## config.mk

```make
export PLATFORM = ihp-sg13g2
export DESIGN_NAME = elk_mem_arbiter_flat
export DESIGN_NICKNAME = d
export VERILOG_FILES = /design/src/rtl/elk_mem_arbiter_if.sv /design/src/rtl/elk_mem_arbiter.sv /design/src/flat_wrapper.sv
export SDC_FILE = /design/constraint.sdc
export NUM_CORES = 1
export LEC_CHECK = 0
export BUFFER_PORTS_ARGS = -buffer_cell sg13g2_buf_2
export CORE_UTILIZATION = 54
export CTS_CLUSTER_DIAMETER = 150
export DETAILED_ROUTE_END_ITERATION = 8
export GPL_TIMING_DRIVEN = 0
export PLACE_DENSITY = 0.85
export RECOVER_POWER = 25
export SYNTH_ARGS = -nofsm -noshare
export SYNTH_HDL_FRONTEND = slang
export SYNTH_SLANG_ARGS = --single-unit
```

## constraint.sdc

```tcl
create_clock -name clk_sys -period 2.25 [get_ports clk_sys]
set_input_delay 0.3375 -clock clk_sys [delete_from_list [all_inputs] [get_ports clk_sys]]
set_output_delay 0.3375 -clock clk_sys [all_outputs]
set_load 0.01 [all_outputs]
```

## src/rtl/elk_mem_arbiter_if.sv

```systemverilog
// Signal bundle around the Electron ROM/RAM BRAM arbiter: HPS ioctl download,
// core external bus and the two BRAM ports. slave is the arbiter side.
interface elk_mem_arbiter_if;
    logic        ioctl_download;
    logic [7:0]  ioctl_index;
    logic        ioctl_wr;
    logic [24:0] ioctl_addr;
    logic [7:0]  ioctl_dout;
    logic [18:0] core_a;
    logic        core_we_n;
    logic [7:0]  core_din;
    logic [7:0]  core_dout;
    logic        core_reset;
    logic [16:0] rom_addr;
    logic        rom_we;
    logic [16:0] ram_addr;
    logic        ram_we;
    logic [7:0]  mem_din;
    logic [7:0]  rom_q;
    logic [7:0]  ram_q;
    logic [16:0] load_bytes;
    logic        load_err;

    modport slave (
        input  ioctl_download, ioctl_index, ioctl_wr, ioctl_addr, ioctl_dout,
        input  core_a, core_we_n, core_din, rom_q, ram_q,
        output core_dout, core_reset, rom_addr, rom_we, ram_addr, ram_we,
        output mem_din, load_bytes, load_err
    );

    modport master (
        output ioctl_download, ioctl_index, ioctl_wr, ioctl_addr, ioctl_dout,
        output core_a, core_we_n, core_din, rom_q, ram_q,
        input  core_dout, core_reset, rom_addr, rom_we, ram_addr, ram_we,
        input  mem_din, load_bytes, load_err
    );
endinterface

```

## src/rtl/elk_mem_arbiter.sv

```systemverilog
// Shares the Electron ROM and sideways-RAM BRAMs between HPS ROM download and
// the core bus; holds the core in reset around downloads.
module elk_mem_arbiter #(
    parameter int ROM_INDEX   = 0,
    parameter int ROM_BYTES   = 114688,
    parameter int HOLD_CYCLES = 64
) (
    input  logic             clk_sys,
    input  logic             reset,
    elk_mem_arbiter_if.slave bus
);
    localparam logic [24:0] ROM_LIMIT = 25'(ROM_BYTES);
    localparam logic [7:0]  HOLD_LAST = 8'(HOLD_CYCLES - 1);
    localparam logic [7:0]  IDX       = 8'(ROM_INDEX);

    typedef enum logic [1:0] {RUN, LOAD, HOLD} state_t;
    state_t state, state_next;

    logic        dl_start;
    logic        ld_accept;
    logic        ld_reject;
    logic        core_wr;
    logic        we_n_q;
    logic [7:0]  hold_cnt;
    logic        rom_we_q;
    logic        ram_we_q;
    logic [16:0] wr_addr;
    logic [7:0]  din_q;
    logic [16:0] load_bytes_q;
    logic        load_err_q;
    logic        core_reset_q;
    logic        rom_hit;
    logic        ram_hit;
    logic        rom_sel;
    logic        ram_sel;
    logic [2:0]  rom_bank;
    logic [7:0]  dout_q;

    assign dl_start  = bus.ioctl_download && (bus.ioctl_index == IDX);
    assign ld_accept = (state == LOAD) && bus.ioctl_wr && (bus.ioctl_addr < ROM_LIMIT);
    assign ld_reject = (state == LOAD) && bus.ioctl_wr && (bus.ioctl_addr >= ROM_LIMIT);

    // A download start in the same cycle as a write edge wins; the write is lost.
    assign core_wr = (state == RUN) && !dl_start && we_n_q && !bus.core_we_n && ram_hit;

    always_ff @(posedge clk_sys) begin
        if (reset) state <= RUN;
        else       state <= state_next;
    end

    always_comb begin
        state_next = state;
        case (state)
            RUN:  if (dl_start) state_next = LOAD;
            LOAD: if (!bus.ioctl_download) state_next = HOLD;
            HOLD: begin
                if (dl_start)                    state_next = LOAD;
                else if (hold_cnt == HOLD_LAST)  state_next = RUN;
            end
            default: state_next = RUN;
        endcase
    end

    // ROM banks live in 16 KB windows of the low 256 KB; banks 1 and 2 are mirrored.
    always_comb begin
        rom_hit  = 1'b1;
        rom_bank = 3'd0;
        case (bus.core_a[18:14])
            5'b00100:           rom_bank = 3'd0;
            5'b01000, 5'b01001: rom_bank = 3'd1;
            5'b01010, 5'b01011: rom_bank = 3'd2;
            5'b01100:           rom_bank = 3'd3;
            5'b01101:           rom_bank = 3'd4;
            5'b01110:           rom_bank = 3'd5;
            5'b01111:           rom_bank = 3'd6;
            default:            rom_hit  = 1'b0;
        endcase
    end

    assign ram_hit = (bus.core_a[18:17] == 2'b10);

    always_ff @(posedge clk_sys) begin
        if (reset) begin
            we_n_q       <= 1'b1;
            hold_cnt     <= 8'd0;
            rom_we_q     <= 1'b0;
            ram_we_q     <= 1'b0;
            wr_addr      <= 17'd0;
            din_q        <= 8'd0;
            load_bytes_q <= 17'd0;
            load_err_q   <= 1'b0;
            core_reset_q <= 1'b1;
            rom_sel      <= 1'b0;
            ram_sel      <= 1'b0;
            dout_q       <= 8'd0;
        end else begin
            we_n_q       <= bus.core_we_n;
            hold_cnt     <= (state == HOLD) ? hold_cnt + 8'd1 : 8'd0;
            rom_we_q     <= ld_accept;
            ram_we_q     <= core_wr;
            core_reset_q <= (state_next != RUN);
            rom_sel      <= rom_hit;
            ram_sel      <= ram_hit;
            dout_q       <= rom_sel ? bus.rom_q : (ram_sel ? bus.ram_q : 8'h00);

            if (ld_accept) begin
                wr_addr <= bus.ioctl_addr[16:0];
                din_q   <= bus.ioctl_dout;
            end else if (core_wr) begin
                wr_addr <= bus.core_a[16:0];
                din_q   <= bus.core_din;
            end

            if (state != LOAD && state_next == LOAD) begin
                load_bytes_q <= 17'd0;
                load_err_q   <= 1'b0;
            end else begin
                if (ld_accept && load_bytes_q != '1) load_bytes_q <= load_bytes_q + 17'd1;
                if (ld_reject) load_err_q <= 1'b1;
            end
        end
    end

    // Write cycles present the latched write address; otherwise the core address reads.
    assign bus.rom_addr   = rom_we_q ? wr_addr : {rom_bank, bus.core_a[13:0]};
    assign bus.ram_addr   = ram_we_q ? wr_addr : bus.core_a[16:0];
    assign bus.rom_we     = rom_we_q;
    assign bus.ram_we     = ram_we_q;
    assign bus.mem_din    = din_q;
    assign bus.core_dout  = dout_q;
    assign bus.core_reset = core_reset_q;
    assign bus.load_bytes = load_bytes_q;
    assign bus.load_err   = load_err_q;
endmodule
```

## src/flat_wrapper.sv

```systemverilog
// flat-port wrapper written by rule: the top's interface ports become plain ports
module elk_mem_arbiter_flat 
#(
    parameter int ROM_INDEX   = 0,
    parameter int ROM_BYTES   = 114688,
    parameter int HOLD_CYCLES = 64
)
  (clk_sys, reset, bus_ioctl_download, bus_ioctl_index, bus_ioctl_wr, bus_ioctl_addr, bus_ioctl_dout, bus_core_a, bus_core_we_n, bus_core_din, bus_rom_q, bus_ram_q, bus_core_dout, bus_core_reset, bus_rom_addr, bus_rom_we, bus_ram_addr, bus_ram_we, bus_mem_din, bus_load_bytes, bus_load_err);
  elk_mem_arbiter_if bus_i ();
  input  logic clk_sys;
  input  logic reset;
  input wire logic [$bits(bus_i.ioctl_download)-1:0] bus_ioctl_download;
  input wire logic [$bits(bus_i.ioctl_index)-1:0] bus_ioctl_index;
  input wire logic [$bits(bus_i.ioctl_wr)-1:0] bus_ioctl_wr;
  input wire logic [$bits(bus_i.ioctl_addr)-1:0] bus_ioctl_addr;
  input wire logic [$bits(bus_i.ioctl_dout)-1:0] bus_ioctl_dout;
  input wire logic [$bits(bus_i.core_a)-1:0] bus_core_a;
  input wire logic [$bits(bus_i.core_we_n)-1:0] bus_core_we_n;
  input wire logic [$bits(bus_i.core_din)-1:0] bus_core_din;
  input wire logic [$bits(bus_i.rom_q)-1:0] bus_rom_q;
  input wire logic [$bits(bus_i.ram_q)-1:0] bus_ram_q;
  output wire logic [$bits(bus_i.core_dout)-1:0] bus_core_dout;
  output wire logic [$bits(bus_i.core_reset)-1:0] bus_core_reset;
  output wire logic [$bits(bus_i.rom_addr)-1:0] bus_rom_addr;
  output wire logic [$bits(bus_i.rom_we)-1:0] bus_rom_we;
  output wire logic [$bits(bus_i.ram_addr)-1:0] bus_ram_addr;
  output wire logic [$bits(bus_i.ram_we)-1:0] bus_ram_we;
  output wire logic [$bits(bus_i.mem_din)-1:0] bus_mem_din;
  output wire logic [$bits(bus_i.load_bytes)-1:0] bus_load_bytes;
  output wire logic [$bits(bus_i.load_err)-1:0] bus_load_err;
  assign bus_i.ioctl_download = bus_ioctl_download;
  assign bus_i.ioctl_index = bus_ioctl_index;
  assign bus_i.ioctl_wr = bus_ioctl_wr;
  assign bus_i.ioctl_addr = bus_ioctl_addr;
  assign bus_i.ioctl_dout = bus_ioctl_dout;
  assign bus_i.core_a = bus_core_a;
  assign bus_i.core_we_n = bus_core_we_n;
  assign bus_i.core_din = bus_core_din;
  assign bus_i.rom_q = bus_rom_q;
  assign bus_i.ram_q = bus_ram_q;
  assign bus_core_dout = bus_i.core_dout;
  assign bus_core_reset = bus_i.core_reset;
  assign bus_rom_addr = bus_i.rom_addr;
  assign bus_rom_we = bus_i.rom_we;
  assign bus_ram_addr = bus_i.ram_addr;
  assign bus_ram_we = bus_i.ram_we;
  assign bus_mem_din = bus_i.mem_din;
  assign bus_load_bytes = bus_i.load_bytes;
  assign bus_load_err = bus_i.load_err;
  elk_mem_arbiter #(.ROM_INDEX(ROM_INDEX), .ROM_BYTES(ROM_BYTES), .HOLD_CYCLES(HOLD_CYCLES)) u_core (.clk_sys(clk_sys), .reset(reset), .bus(bus_i));
endmodule
```

**Word-level counts from Yosys, hierarchy flattened**

Index checks and enable logic that the tools add are counted.

- Logic and storage cells: 70
- Output and inout bits: 71
- Input port bits: 89
- Register bits after elaboration: 67

- Order comparisons: 2
- Reductions and logical operators: 21
- Equality and inequality tests: 16
- Bitwise logic cells: 1
- Muxes and demuxes: 15
- Add/subtract/negate cells: 2

Operator list:

| kind | count |
|---|---|
| $mux W17 | 4 |
| $eq A5 B4 Y1 const B | 8 |
| $mux W8 | 4 |
| $ge A25 B17 Y1 const B | 1 |
| $lt A25 B17 Y1 const B | 1 |
| $pmux W3 S6 | 1 |
| $add A17 B1 Y17 const B | 1 |
| $ne A17 B17 Y1 const B | 1 |
| $logic_and A1 B1 Y1 | 10 |
| $reduce_or A9 Y1 | 1 |
| $add A8 B1 Y8 const B | 1 |
| $eq A8 B6 Y1 const B | 1 |
| $logic_not A8 Y1 | 1 |
| $mux W2 | 4 |
| $reduce_or A2 Y1 | 4 |
| $pmux W2 S3 | 1 |
| $eq A5 B3 Y1 const B | 1 |
| $eq A2 B1 Y1 const B | 2 |
| $eq A2 B2 Y1 const B | 2 |
| $reduce_bool A2 Y1 | 2 |
| $logic_not A1 Y1 | 2 |
| $logic_not A2 Y1 | 1 |
| $ne A2 B1 Y1 const B | 1 |
| $mux W1 | 1 |
| $not A1 Y1 | 1 |

**Depth between registers and ports, before layout**

Gate-level depths: netlist of the first run.

- Word-level depth: 9
- Depth in mapped cells: 8
- Gate-level depth less buffers: 5

**Worst setup path before layout of the first run**

Ideal clock, no wire load.

- Path type: input-to-reg
- Start: in bus_ioctl_index[6]
- End: reg u_core.wr_addr[10]
- Data arrival time: 1.276 ns
- Slack: 0.848 ns
- Library setup time: 0.126 ns
- Data required time: 2.124 ns
- Path buffers: 2
- Stages: 7
- Cell sequence: nor4_1 -> nand4_1 -> buf_1 -> a21oi_1 -> buf_1 -> nand2_1 -> a21oi_1

- Cells in the longest elaborated chain, start to end: 8

Ends and longest elaborated chain:

| what | RTL line | RTL |
|---|---|---|
| start: declaration | flat_wrapper.sv:13 | `input wire logic [$bits(bus_i.ioctl_index)-1:0] bus_ioctl_index;` |
| $logic_not A8 Y1 | elk_mem_arbiter.sv:39 | `assign dl_start = bus.ioctl_download && (bus.ioctl_index == IDX);` |
| $logic_and A1 B1 Y1 | elk_mem_arbiter.sv:39 |  |
| $logic_not A1 Y1 | elk_mem_arbiter.sv:44 | `assign core_wr = (state == RUN) && !dl_start && we_n_q && !bus.core_we_n && ram_hit;` |
| $logic_and A1 B1 Y1 (4 in series) | elk_mem_arbiter.sv:44 |  |
| $reduce_bool A2 Y1 (no line) | n/a |  |
| end signal: assignment | elk_mem_arbiter.sv:107 | `wr_addr <= bus.ioctl_addr[16:0];` |
| end signal: assignment | elk_mem_arbiter.sv:110 | `wr_addr <= bus.core_a[16:0];` |
| end: declaration | elk_mem_arbiter.sv:27 | `logic [16:0] wr_addr;` |

No other way between the ends.
A chain may end at the register's enable or synchronous reset.

**Final worst setup path of the first run**

- Start: reg u_core.ram_we_q, in the netlist u_core.bus.ram_we
- End: out bus_ram_addr[14]

- Cells in the longest elaborated chain, start to end: 1

Ends and longest elaborated chain:

| what | RTL line | RTL |
|---|---|---|
| start: declaration | elk_mem_arbiter.sv:26 | `logic ram_we_q;` |
| start signal: assignment | elk_mem_arbiter.sv:100 | `ram_we_q <= core_wr;` |
| $mux W17 | elk_mem_arbiter.sv:126 | `assign bus.ram_addr = ram_we_q ? wr_addr : bus.core_a[16:0];` |
| end: declaration | flat_wrapper.sv:26 | `output wire logic [$bits(bus_i.ram_addr)-1:0] bus_ram_addr;` |

No other way between the ends.

==> impl_metrics.ini, run 1 <==
[critical_path]
path_max_fanout = 8
r2r.worst_path.cells = 7
timing.critical_path.arrival_ns = 1.56
setup.worst_path.class = reg2out
slowest_cell_on_the_critical_path = sg13g2_buf_1
slowest_delay_ns = 0.23
critical_path.endpoint_type = primary output
setup.worst_path.start_class = flop
category_of_cells_accounting_for_the_largest_share_of_critical_path_delay = buffers and inverters
worst_r2r_startpoint = u_core.state[0]$_SDFF_PP0_
critPathBufInv = 5
rrSetupSlack_ns = 0.60
timing.critical_path.cells = buf_1 > buf_1 > buf_1 > buf_1 > mux2_1 > buf_2
critical-path-top-cell-by-count = sg13g2_buf_1
cp_data_required_time_ns = 1.91
reg2reg_to = u_core.wr_addr[14]$_SDFFE_PP0P_

[place]
placedInstanceArea_um2 = 8499
placement.io_buffers = 159
hpwl_um = 13400
gp_routability_congestion = 0.6060

[clock_tree]
cts.hold.buffers_added = 0
tritoncts = built
cts.clk_slew.worst_paths_ns = 0.03
cts.root.buffer_cell = sg13g2_buf_4
post_cts_resize_count = 0
clock_sink_count = 67
numCtsBuffers = 17
post_cts.repair.setup_buffers = 0
ctsHtreeMaxLevel = 4
clkLatencyLatePin_ns = 0.33
ctsLongestPathBuffers = 2

[global_route]
use_metal3_pct = 15.80
grt.overflow.total = 0
grt_first_pass_wirelength_um = 24860
grt.busiest_layer = Metal2
grt_resource_usage_total_pct = 10.70
number_of_global_route_vias_before_repair = 3647
grt_util_metal2_pct = 28.36
grt_max_degree = 17
global_route.usage.metal4_pct = 0.2640
grt_antenna_before_repair = 0

[min_path]
min_delay_worst_endpoint = u_core.rom_sel$_SDFF_PP0_
min-delay-start = bus_core_a[18]
holdCritPathClass = in2reg
worstHoldPathCells = 2

[detailed_routing]
routed-via-count = 3660
drt_iter0_markers = 222
ant_nets = 0
detail_route.vias_per_cell = 5.579
wire_per_inst_um = 24.86
drt_drc_violations_left = 0
totalWireLength_um = 16310
detailedRoute.firstPassIterationCount = 4

[timing]
finalClockSkew_ns = 0.002896
final-max-slew-violation-count = 0
rsz0062_at_grt = false
worst_slew_pin_slew_ns = 0.3551
timing.final.setup_violations = 0
whs_ns = 0.1492
layout_worst_path_cycle_share_pct = 84.51
maxClockFrequency_ghz = 0.5259
fanout_violations = 1
totalNegativeSetupSlack_ns = 0
layout_min_cycle_time_ns = 1.901
slew_headroom_pct = 85.84
finalHoldViolCount = 0

[die]
design.die.area_um2 = 20760
tapCellCount = 0
core_region_area_um2 = 11480
floorplan.initialDensity_pct = 55.96
io-pin-count = 160
die-width_um = 144.1
num_rows = 28
floorplan.die.height_um = 144.1

[finish]
commonest_non_fill_non_tap_cell_in_the_layout = sg13g2_buf_2
design.final.nets = 734
fraction_of_final_layout_cells_sized_beyond_drive_strength_1_pct = 23.32
stdcell_area_um2 = 8918
final_cell_mix = 135 x sg13g2_buf_2, 67 x sg13g2_buf_1, 67 x sg13g2_dfrbpq_1, 67 x sg13g2_tiehi, 47 x sg13g2_a21oi_1
n_fill_cell = 532
flow.area_growth_from_synthesis_pct = 38.80
insertedDiodeCount = 0

[yosys]
ys_seq_elements = 67
synth.avg_cell_area_um2 = 16.91
mappedNetlistArea_um2 = 6425
number_of_distinct_library_cells_after_synthesis = 27
synthesis.yosys.warnings = 1
synth-seq-area-share_pct = 51.09
cells_after_synthesis = 380

[run_status]
status = complete, but fails checks
failing_checks = fanout limit

[power]
ir_worst_vdd_mv = 10.61
total_power_uw = 2730
cellPowerDensity_nw_per_um2 = 306.1
power_leakage_uw = 0.2082

[run]
max-cap-violations = 0
-- power by group --
| group | internal [µW] | total, µW | switching, µW |
|---|---|---|---|
| clock network | 552 | 899 | 347 |
| logic | 90.6 | 191 | 99.8 |
| registers | 1630 | 1640 | 6.44 |
| total | 2280 | 2730 | 453 |
-- flip-flops by register name, indices dropped and copies added (netlist names) --
signal	cells
u_core.bus.rom_we	1
u_core.rom_sel	1
u_core.we_n_q	1
u_core.ram_sel	1
u_core.bus.load_bytes	17
u_core.bus.mem_din	8
u_core.state	2
u_core.bus.ram_we	1
u_core.bus.load_err	1
u_core.wr_addr	17
u_core.hold_cnt	8
u_core.bus.core_dout	8
u_core.bus.core_reset	1
-- synthesized netlist by cell type --
cell,number,area (µm²)
sg13g2_and3_1,2,25.40
sg13g2_nor4_2,1,21.77
sg13g2_a22oi_1,25,271.2
sg13g2_mux2_1,29,526.2
sg13g2_and4_1,7,101.6
sg13g2_inv_1,7,38.10
sg13g2_nand3b_1,2,25.40
sg13g2_buf_1,22,159.7
sg13g2_and2_1,10,90.72
sg13g2_or4_1,5,72.58
sg13g2_nand2b_1,1,9.072
sg13g2_dfrbpq_1,67,3282
sg13g2_a21o_1,1,12.70
sg13g2_nor2b_1,5,45.36
sg13g2_tiehi,1,7.258
sg13g2_o21ai_1,27,244.9
sg13g2_or3_1,9,114.3
sg13g2_nor2_1,33,239.5
sg13g2_a21oi_1,47,426.4
sg13g2_nor3_1,6,54.43
sg13g2_nand4_1,6,65.32
sg13g2_nand3_1,10,90.72
sg13g2_or2_1,1,9.072
sg13g2_xnor2_1,4,58.06
sg13g2_nand2_1,43,312.1
sg13g2_nor4_1,3,32.66
sg13g2_xor2_1,6,87.09
-- how the worst max path moves through the flow --
stage / slack, ns / startpoint / cells after the start / to
floorplan: 0.85 / bus_ioctl_index[6] / 7 / u_core.wr_addr[10]$_SDFFE_PP0P_
global placement: 0.50 / bus_ioctl_index[6] / 8 / u_core.wr_addr[9]$_SDFFE_PP0P_
detailed placement: 0.37 / bus_ioctl_index[6] / 9 / u_core.wr_addr[14]$_SDFFE_PP0P_
CTS: 0.33 / u_core.bus.ram_we$_SDFF_PP0_ / 6 / bus_ram_addr[14]
global route: 0.25 / u_core.bus.ram_we$_SDFF_PP0_ / 6 / bus_ram_addr[11]
finish: 0.35 / u_core.bus.ram_we$_SDFF_PP0_ / 6 / bus_ram_addr[14]
-- kinds of logic (layout without fill, tap and decap cells) --
kind of cell	count (synthesis)	after routing	synth area share, %
AOI/OAI and AO/OA	100	100	14.87
muxes	29	29	8.191
buffers and inverters	29	239	3.079
other	1	67	0.1130
xor gates and xnor gates	10	10	2.260
and+or+nand+nor	144	144	20.39
DFF	67	67	51.09
-- through the flow --
| stage | util, % | std cells | worst slack [ns] |
|---|---|---|---|
| floorplan | - | 446 | 0.8480 |
| detailed placement | 74.02 | 626 | 0.3674 |
| finish | 77.67 | 656 | 0.3486 |
| global placement | 72.69 | 605 | 0.5030 |
| CTS | 78.05 | 656 | 0.3345 |
| global route | 77.67 | 656 | 0.2492 |
-- layer usage --
metal   wire (µm)  vias up  share of wire (%)
Metal1          -     1891                  -
Metal2       8634     1652                 53
Metal3       7029      107                 43
Metal4        608       10                3.7
Metal5         36        -               0.22
-- layout make-up --
class	count	area, µm²	share of cell area (%)
Buffer	22	159.7	1.790
Timing Repair Buffer	180	1551	17.40
Clock buffer	17	391.9	4.395
Multi-Input combinational cell	283	2938	32.94
Clock inverter	13	70.76	0.7935
Sequential cell	67	3282	36.81
Inverter	7	38.10	0.4273
Tie cell	67	486.3	5.453
(Power assumes the default switching activity.)
==> run 2: changes to the inputs <==
--- a/config.mk
+++ b/config.mk
@@ -6,11 +6,11 @@
 export NUM_CORES = 1
 export LEC_CHECK = 0
 export BUFFER_PORTS_ARGS = -buffer_cell sg13g2_buf_2
-export CORE_UTILIZATION = 54
+export CORE_UTILIZATION = 50
 export CTS_CLUSTER_DIAMETER = 150
 export DETAILED_ROUTE_END_ITERATION = 8
 export GPL_TIMING_DRIVEN = 0
-export PLACE_DENSITY = 0.85
+export PLACE_DENSITY = 0.79
 export RECOVER_POWER = 25
 export SYNTH_ARGS = -nofsm -noshare
 export SYNTH_HDL_FRONTEND = slang
==> constraint.sdc (replaced) <==
create_clock -name clk_sys -period 1.97 [get_ports clk_sys]
set_input_delay 0.2955 -clock clk_sys [delete_from_list [all_inputs] [get_ports clk_sys]]
set_output_delay 0.2955 -clock clk_sys [all_outputs]
set_load 0.01 [all_outputs]
==> run 2 against run 1 <==
Compared with the run above: count of clock-buffer cells in the layout unchanged; die area rose by 6.0%; flip-flop and latch count unchanged; via count down 3.0%; critical path depth stayed put; highest routed layer is now Metal4; the flow still finishes with violations (fanout limit); combinational power increased by 12%.
==> impl_metrics.ini, run 2 (synthesis gave the netlist of run 1 again) <==
[run_status]
status = complete, but fails checks
failing_checks = fanout limit

[detailed_routing]
routed-via-count = 3552
detail_route.vias_per_cell = 5.415
routed_metal2_length_um = 8436
drt_iter0_markers = 206
drt_drc_violations_left = 0
totalWireLength_um = 15690
wire_per_inst_um = 23.92
ant_nets = 0
route.metal3.wl_um = 6777
wl_metal4_um = 475
detailedRoute.firstPassIterationCount = 4

[critical_path]
critical-path-top-cell-by-count = sg13g2_buf_1
slowest_cell_on_the_critical_path = sg13g2_buf_1
rrSetupSlack_ns = 0.32
setup.worst_path.class = reg2out
cp_data_required_time_ns = 1.67
reg2reg_to = u_core.wr_addr[11]$_SDFFE_PP0P_
timing.critical_path.arrival_ns = 1.52
path_max_fanout = 8
critical_path.endpoint_type = primary output
slowest_delay_ns = 0.22
setup.worst_path.start_class = flop
r2r.worst_path.cells = 7
timing.critical_path.cells = buf_1 > buf_1 > buf_1 > buf_1 > mux2_1 > buf_2
worst_r2r_startpoint = u_core.state[0]$_SDFF_PP0_

[timing]
layout_worst_path_cycle_share_pct = 92.08
final-max-slew-violation-count = 0
layout_min_cycle_time_ns = 1.814
finalHoldViolCount = 0
rsz0062_at_grt = false
totalNegativeSetupSlack_ns = 0
slew_headroom_pct = 85.58
worst_slew_pin_slew_ns = 0.3615
fanout_violations = 1
finalClockSkew_ns = 0.004107
timing.final.setup_violations = 0
maxClockFrequency_ghz = 0.5513

[finish]
commonest_non_fill_non_tap_cell_in_the_layout = sg13g2_buf_2
design.final.nets = 734
fraction_of_final_layout_cells_sized_beyond_drive_strength_1_pct = 23.32
n_fill_cell = 614
finish.cell_count_without_fillers = 656
insertedDiodeCount = 0
stdcell_area_um2 = 8918
final_cell_mix = 135 x sg13g2_buf_2, 67 x sg13g2_buf_1, 67 x sg13g2_dfrbpq_1, 67 x sg13g2_tiehi, 47 x sg13g2_a21oi_1
flow.area_growth_from_synthesis_pct = 38.80

[min_path]
holdCritPathClass = in2reg
worstHoldPathCells = 2
min_delay_worst_endpoint = u_core.rom_sel$_SDFF_PP0_
min-delay-start = bus_core_a[18]

[die]
die-width_um = 148.4
num_rows = 29
tapCellCount = 0
design.die.area_um2 = 22010
floorplan.die.height_um = 148.4
io-pin-count = 160
core_region_area_um2 = 12370
floorplan.initialDensity_pct = 51.96

[clock_tree]
clkLatencyLatePin_ns = 0.33
ctsLongestPathBuffers = 2
clock_sink_count = 67
post_cts.repair.setup_buffers = 0
numCtsBuffers = 17
cts.root.buffer_cell = sg13g2_buf_4
ctsHtreeMaxLevel = 4
post_cts_resize_count = 0
cts.clk_slew.worst_paths_ns = 0.03
tritoncts = built
cts.hold.buffers_added = 0

[power]
cellPowerDensity_nw_per_um2 = 348.9
ir_worst_vdd_mv = 3.931
reg_power_share_pct = 60.2
total_power_uw = 3111
power.share.switching_pct = 16.43
power.combinational.fraction_pct = 6.8
p_switching_uw = 511.4
clock_power_share_pct = 33.0
power_leakage_uw = 0.2604
cell_internal_pwr_uw = 2600

[place]
place.detailed.instances = 626
placedInstanceArea_um2 = 8499
gp_routability_congestion = 0.6026
placement.io_buffers = 159
hpwl_um = 12890

[global_route]
grt_antenna_before_repair = 0
grt.overflow.total = 0
number_of_global_route_vias_before_repair = 3667
grt_first_pass_wirelength_um = 24240
grt_max_degree = 17
grt_resource_usage_total_pct = 9.793

[run]
max-cap-violations = 0
-- run 2: cell counts in the layout (fill, tap and decap cells not counted) --
No cell type changed its count.
-- run 2: metal layers --
metal   vias up  track usage (%)  share of wire, %
Metal4        0                0               3.0
Metal5        -                0                 0
Metal2     1573            24.96                54
Metal1     1895                -                 -
Metal3       84            15.31                43
-- run 2: worst max path at each step --
| stage | slack (ns) | cells past startpoint | from | to |
|---|---|---|---|---|
| 2_1_floorplan | 0.61 | 7 | bus_ioctl_index[6] | u_core.wr_addr[10]$_SDFFE_PP0P_ |
| 3_3_place_gp | 0.23 | 8 | bus_ioctl_index[6] | u_core.wr_addr[9]$_SDFFE_PP0P_ |
| 3_5_place_dp | 0.14 | 9 | bus_ioctl_index[6] | u_core.wr_addr[12]$_SDFFE_PP0P_ |
| 4_1_cts | 0.14 | 6 | u_core.bus.ram_we$_SDFF_PP0_ | bus_ram_addr[9] |
| 5_1_grt | 0.02 | 6 | u_core.bus.rom_we$_SDFF_PP0_ | bus_rom_addr[11] |
| 6_report | 0.16 | 6 | u_core.bus.ram_we$_SDFF_PP0_ | bus_ram_addr[9] |
-- run 2: power by group through the flow --
stage          clock network [µW]  logic (µW)  registers [µW]
2_1_floorplan                   0        86.9            1890
3_3_place_gp                    0         202            1890
3_5_place_dp                    0         212            1890
4_1_cts                      1050         213            1870
5_1_grt                      1120         234            1870
6_report                     1030         213            1870
-- run 2: worst max-delay path, delay by kind of cell (launching register included) --
| family | cells | cell delay, ns |
|---|---|---|
| buffers and inverters | 5 | 0.78 |
| flip-flops | 1 | 0.18 |
| multiplexers | 1 | 0.22 |
-- run 2: stage by stage --
stage                     utilization [%]  hold slack (ns)  setup slack, ns
after global routing                72.12          0.08657          0.01868
after detailed placement            68.73           0.2828           0.1365
after CTS                           72.47          0.09818           0.1438
final                               72.12           0.1197           0.1560
after floorplan                         -           0.2809           0.6100
after global placement              67.50           0.2772           0.2255
-- run 2: cell type report --
class | count | area (µm²) | area share, %
sequential | 67 | 3282 | 36.81
clock buffer | 17 | 391.9 | 4.395
clock inverter | 13 | 70.76 | 0.7935
tie | 67 | 486.3 | 5.453
timing repair buffer | 180 | 1551 | 17.40
inverter | 7 | 38.10 | 0.4273
multi-input combinational | 283 | 2938 | 32.94
buffer | 22 | 159.7 | 1.790
==> run 3: changes to the inputs <==
==> constraint.sdc (replaced) <==
create_clock -name clk_sys -period 1.97 [get_ports clk_sys]
set_input_delay 0.2955 -clock clk_sys [delete_from_list [all_inputs] [get_ports clk_sys]]
set_output_delay 0.2955 -clock clk_sys [all_outputs]
set_load 0.1 [all_outputs]
==> run 3 against run 2 <==
Compared with the run above: the run still ends with fanout limit unresolved; clock skew increased by 0.00099 ns; flip-flop and latch count unchanged; clock power about the same; largest cell class unchanged; largest power group unchanged.
==> impl_metrics.ini, run 3 (synthesis gave the netlist of run 1 again) <==
[die]
design.die.area_um2 = 22010
floorplan.die.height_um = 148.4
num_rows = 29
tapCellCount = 0
die-width_um = 148.4
floorplan.initialDensity_pct = 51.96
io-pin-count = 160
core_region_area_um2 = 12370

[critical_path]
path_max_fanout = 8
worst_r2r_startpoint = u_core.state[0]$_SDFF_PP0_
r2r.worst_path.cells = 7
reg2reg_to = u_core.wr_addr[11]$_SDFFE_PP0P_
cp_data_required_time_ns = 1.67
critical-path-top-cell-by-count = sg13g2_buf_1
slowest_cell_on_the_critical_path = sg13g2_buf_1
setup.worst_path.class = reg2out
rrSetupSlack_ns = 0.33
critPathBufInv = 5
slowest_delay_ns = 0.23
timing.critical_path.arrival_ns = 1.53
timing.critical_path.cells = buf_1 > buf_2 > buf_1 > buf_1 > mux2_1 > buf_2
setup.worst_path.start_class = flop
critical_path.endpoint_type = primary output
category_of_cells_accounting_for_the_largest_share_of_critical_path_delay = buffers and inverters
critPathLaunch = u_core.bus.rom_we$_SDFF_PP0_

[place]
hpwl_um = 12890
placement.io_buffers = 159
dp_worst_setup_slack_ns = 0.1365
gp_routability_congestion = 0.6026
place.detailed.instances = 626

[timing]
final-max-slew-violation-count = 0
layout_worst_path_cycle_share_pct = 92.71
finalClockSkew_ns = 0.005097
maxClockFrequency_ghz = 0.5475
finalHoldViolCount = 0
worst_slew_pin_slew_ns = 0.4421
final.setup.worst_slack_ns = 0.1436
timing.final.setup_violations = 0
whs_ns = 0.1140
rsz0062_at_grt = false
slew_headroom_pct = 82.37
totalNegativeSetupSlack_ns = 0
layout_min_cycle_time_ns = 1.826
fanout_violations = 1

[power]
cellPowerDensity_nw_per_um2 = 366.4
power_leakage_uw = 0.2604
ir_worst_vdd_mv = 4.050

[min_path]
min_delay_worst_endpoint = u_core.rom_sel$_SDFF_PP0_
min-delay-start = bus_core_a[18]
worstHoldPathCells = 2
holdCritPathClass = in2reg

[finish]
fraction_of_final_layout_cells_sized_beyond_drive_strength_1_pct = 24.09
finish.cell_count_without_fillers = 656
design.final.nets = 734
final_cell_mix = 140 x sg13g2_buf_2, 67 x sg13g2_dfrbpq_1, 67 x sg13g2_tiehi, 62 x sg13g2_buf_1, 47 x sg13g2_a21oi_1
flow.area_growth_from_synthesis_pct = 38.94
commonest_non_fill_non_tap_cell_in_the_layout = sg13g2_buf_2
insertedDiodeCount = 0

[clock_tree]
ctsHtreeMaxLevel = 4
tritoncts = built
post_cts.repair.setup_buffers = 0
clkLatencyLatePin_ns = 0.33
clock_sink_count = 67
cts.hold.buffers_added = 0
numCtsBuffers = 17
cts.root.buffer_cell = sg13g2_buf_4
cts.clk_slew.worst_paths_ns = 0.03
ctsLongestPathBuffers = 2

[detailed_routing]
detail_route.vias_per_cell = 5.401
drt_iter0_markers = 171
routed-via-count = 3543
ant_nets = 0
detailedRoute.firstPassIterationCount = 4
totalWireLength_um = 15740
wire_per_inst_um = 23.99
drt_drc_violations_left = 0

[global_route]
use_metal3_pct = 15.31
grt_antenna_before_repair = 0
grt_first_pass_wirelength_um = 24240
global_route.usage.metal4_pct = 0
number_of_global_route_vias_before_repair = 3667
grt_resource_usage_total_pct = 9.793
grt_max_degree = 17
grt.overflow.total = 0
grt_util_metal2_pct = 24.96
grt.busiest_layer = Metal2

[run]
max-cap-violations = 0

[run_status]
status = complete, but fails checks
failing_checks = fanout limit
run 3: cell count changes in the layout (fill, tap and decap cells not counted):
cell	previous run	this run
sg13g2_buf_1	67	62
sg13g2_buf_2	135	140
run 3: power breakdown:
part           total (µW)  switching (µW)  internal (µW)
registers            1870            6.81           1870
clock network        1030             397            631
logic                 370             265            105
run 3: routing by layer:
| layer | wire length, µm | up-vias |
|---|---|---|
| Metal1 | - | 1891 |
| Metal2 | 8454 | 1568 |
| Metal3 | 6760 | 84 |
| Metal4 | 525 | 0 |
| Metal5 | 0 | - |
run 3: what timing repair did:
action | in CTS | in global routing
gates resized for setup | 0 | 3
endpoints found under the hold margin | 0 | 0
setup endpoints to repair | 0 | 15
run 3: worst max path at each step:
stage	to	slack (ns)	depth (start not counted)
3_3_place_gp	u_core.wr_addr[9]$_SDFFE_PP0P_	0.23	8
4_1_cts	bus_ram_addr[9]	0.03	6
6_report	bus_rom_addr[7]	0.14	6
5_1_grt	bus_rom_addr[11]	0.02	6
2_1_floorplan	bus_ram_addr[15]	0.06	3
3_5_place_dp	u_core.wr_addr[12]$_SDFFE_PP0P_	0.14	9
run 3: metrics by stage:
step | util [%] | total power (µW) | area (µm²)
final | 72.19 | 3270 | 8927
after detailed placement | 68.73 | 2261 | 8499
after CTS | 72.47 | 3295 | 8961
after global routing | 72.19 | 3383 | 8927
after global placement | 67.50 | 2250 | 8346
after floorplan | - | 2136 | 6904
run 3: layout make-up:
class                      count  area [µm²]
timing repair buffer         180        1560
sequential                    67        3282
inverter                       7       38.10
clock buffer                  17       391.9
tie                           67       486.3
clock inverter                13       70.76
multi-input combinational    283        2938
buffer                        22       159.7
fill                         612        3438
run 3: worst reg2reg max path: cells and delay by family, from the launching register on:
kind            cells  stage delay, ns
compound gates      2            0.33
buf+inv             2            0.32
simple gates        3            0.63
flops               1            0.24
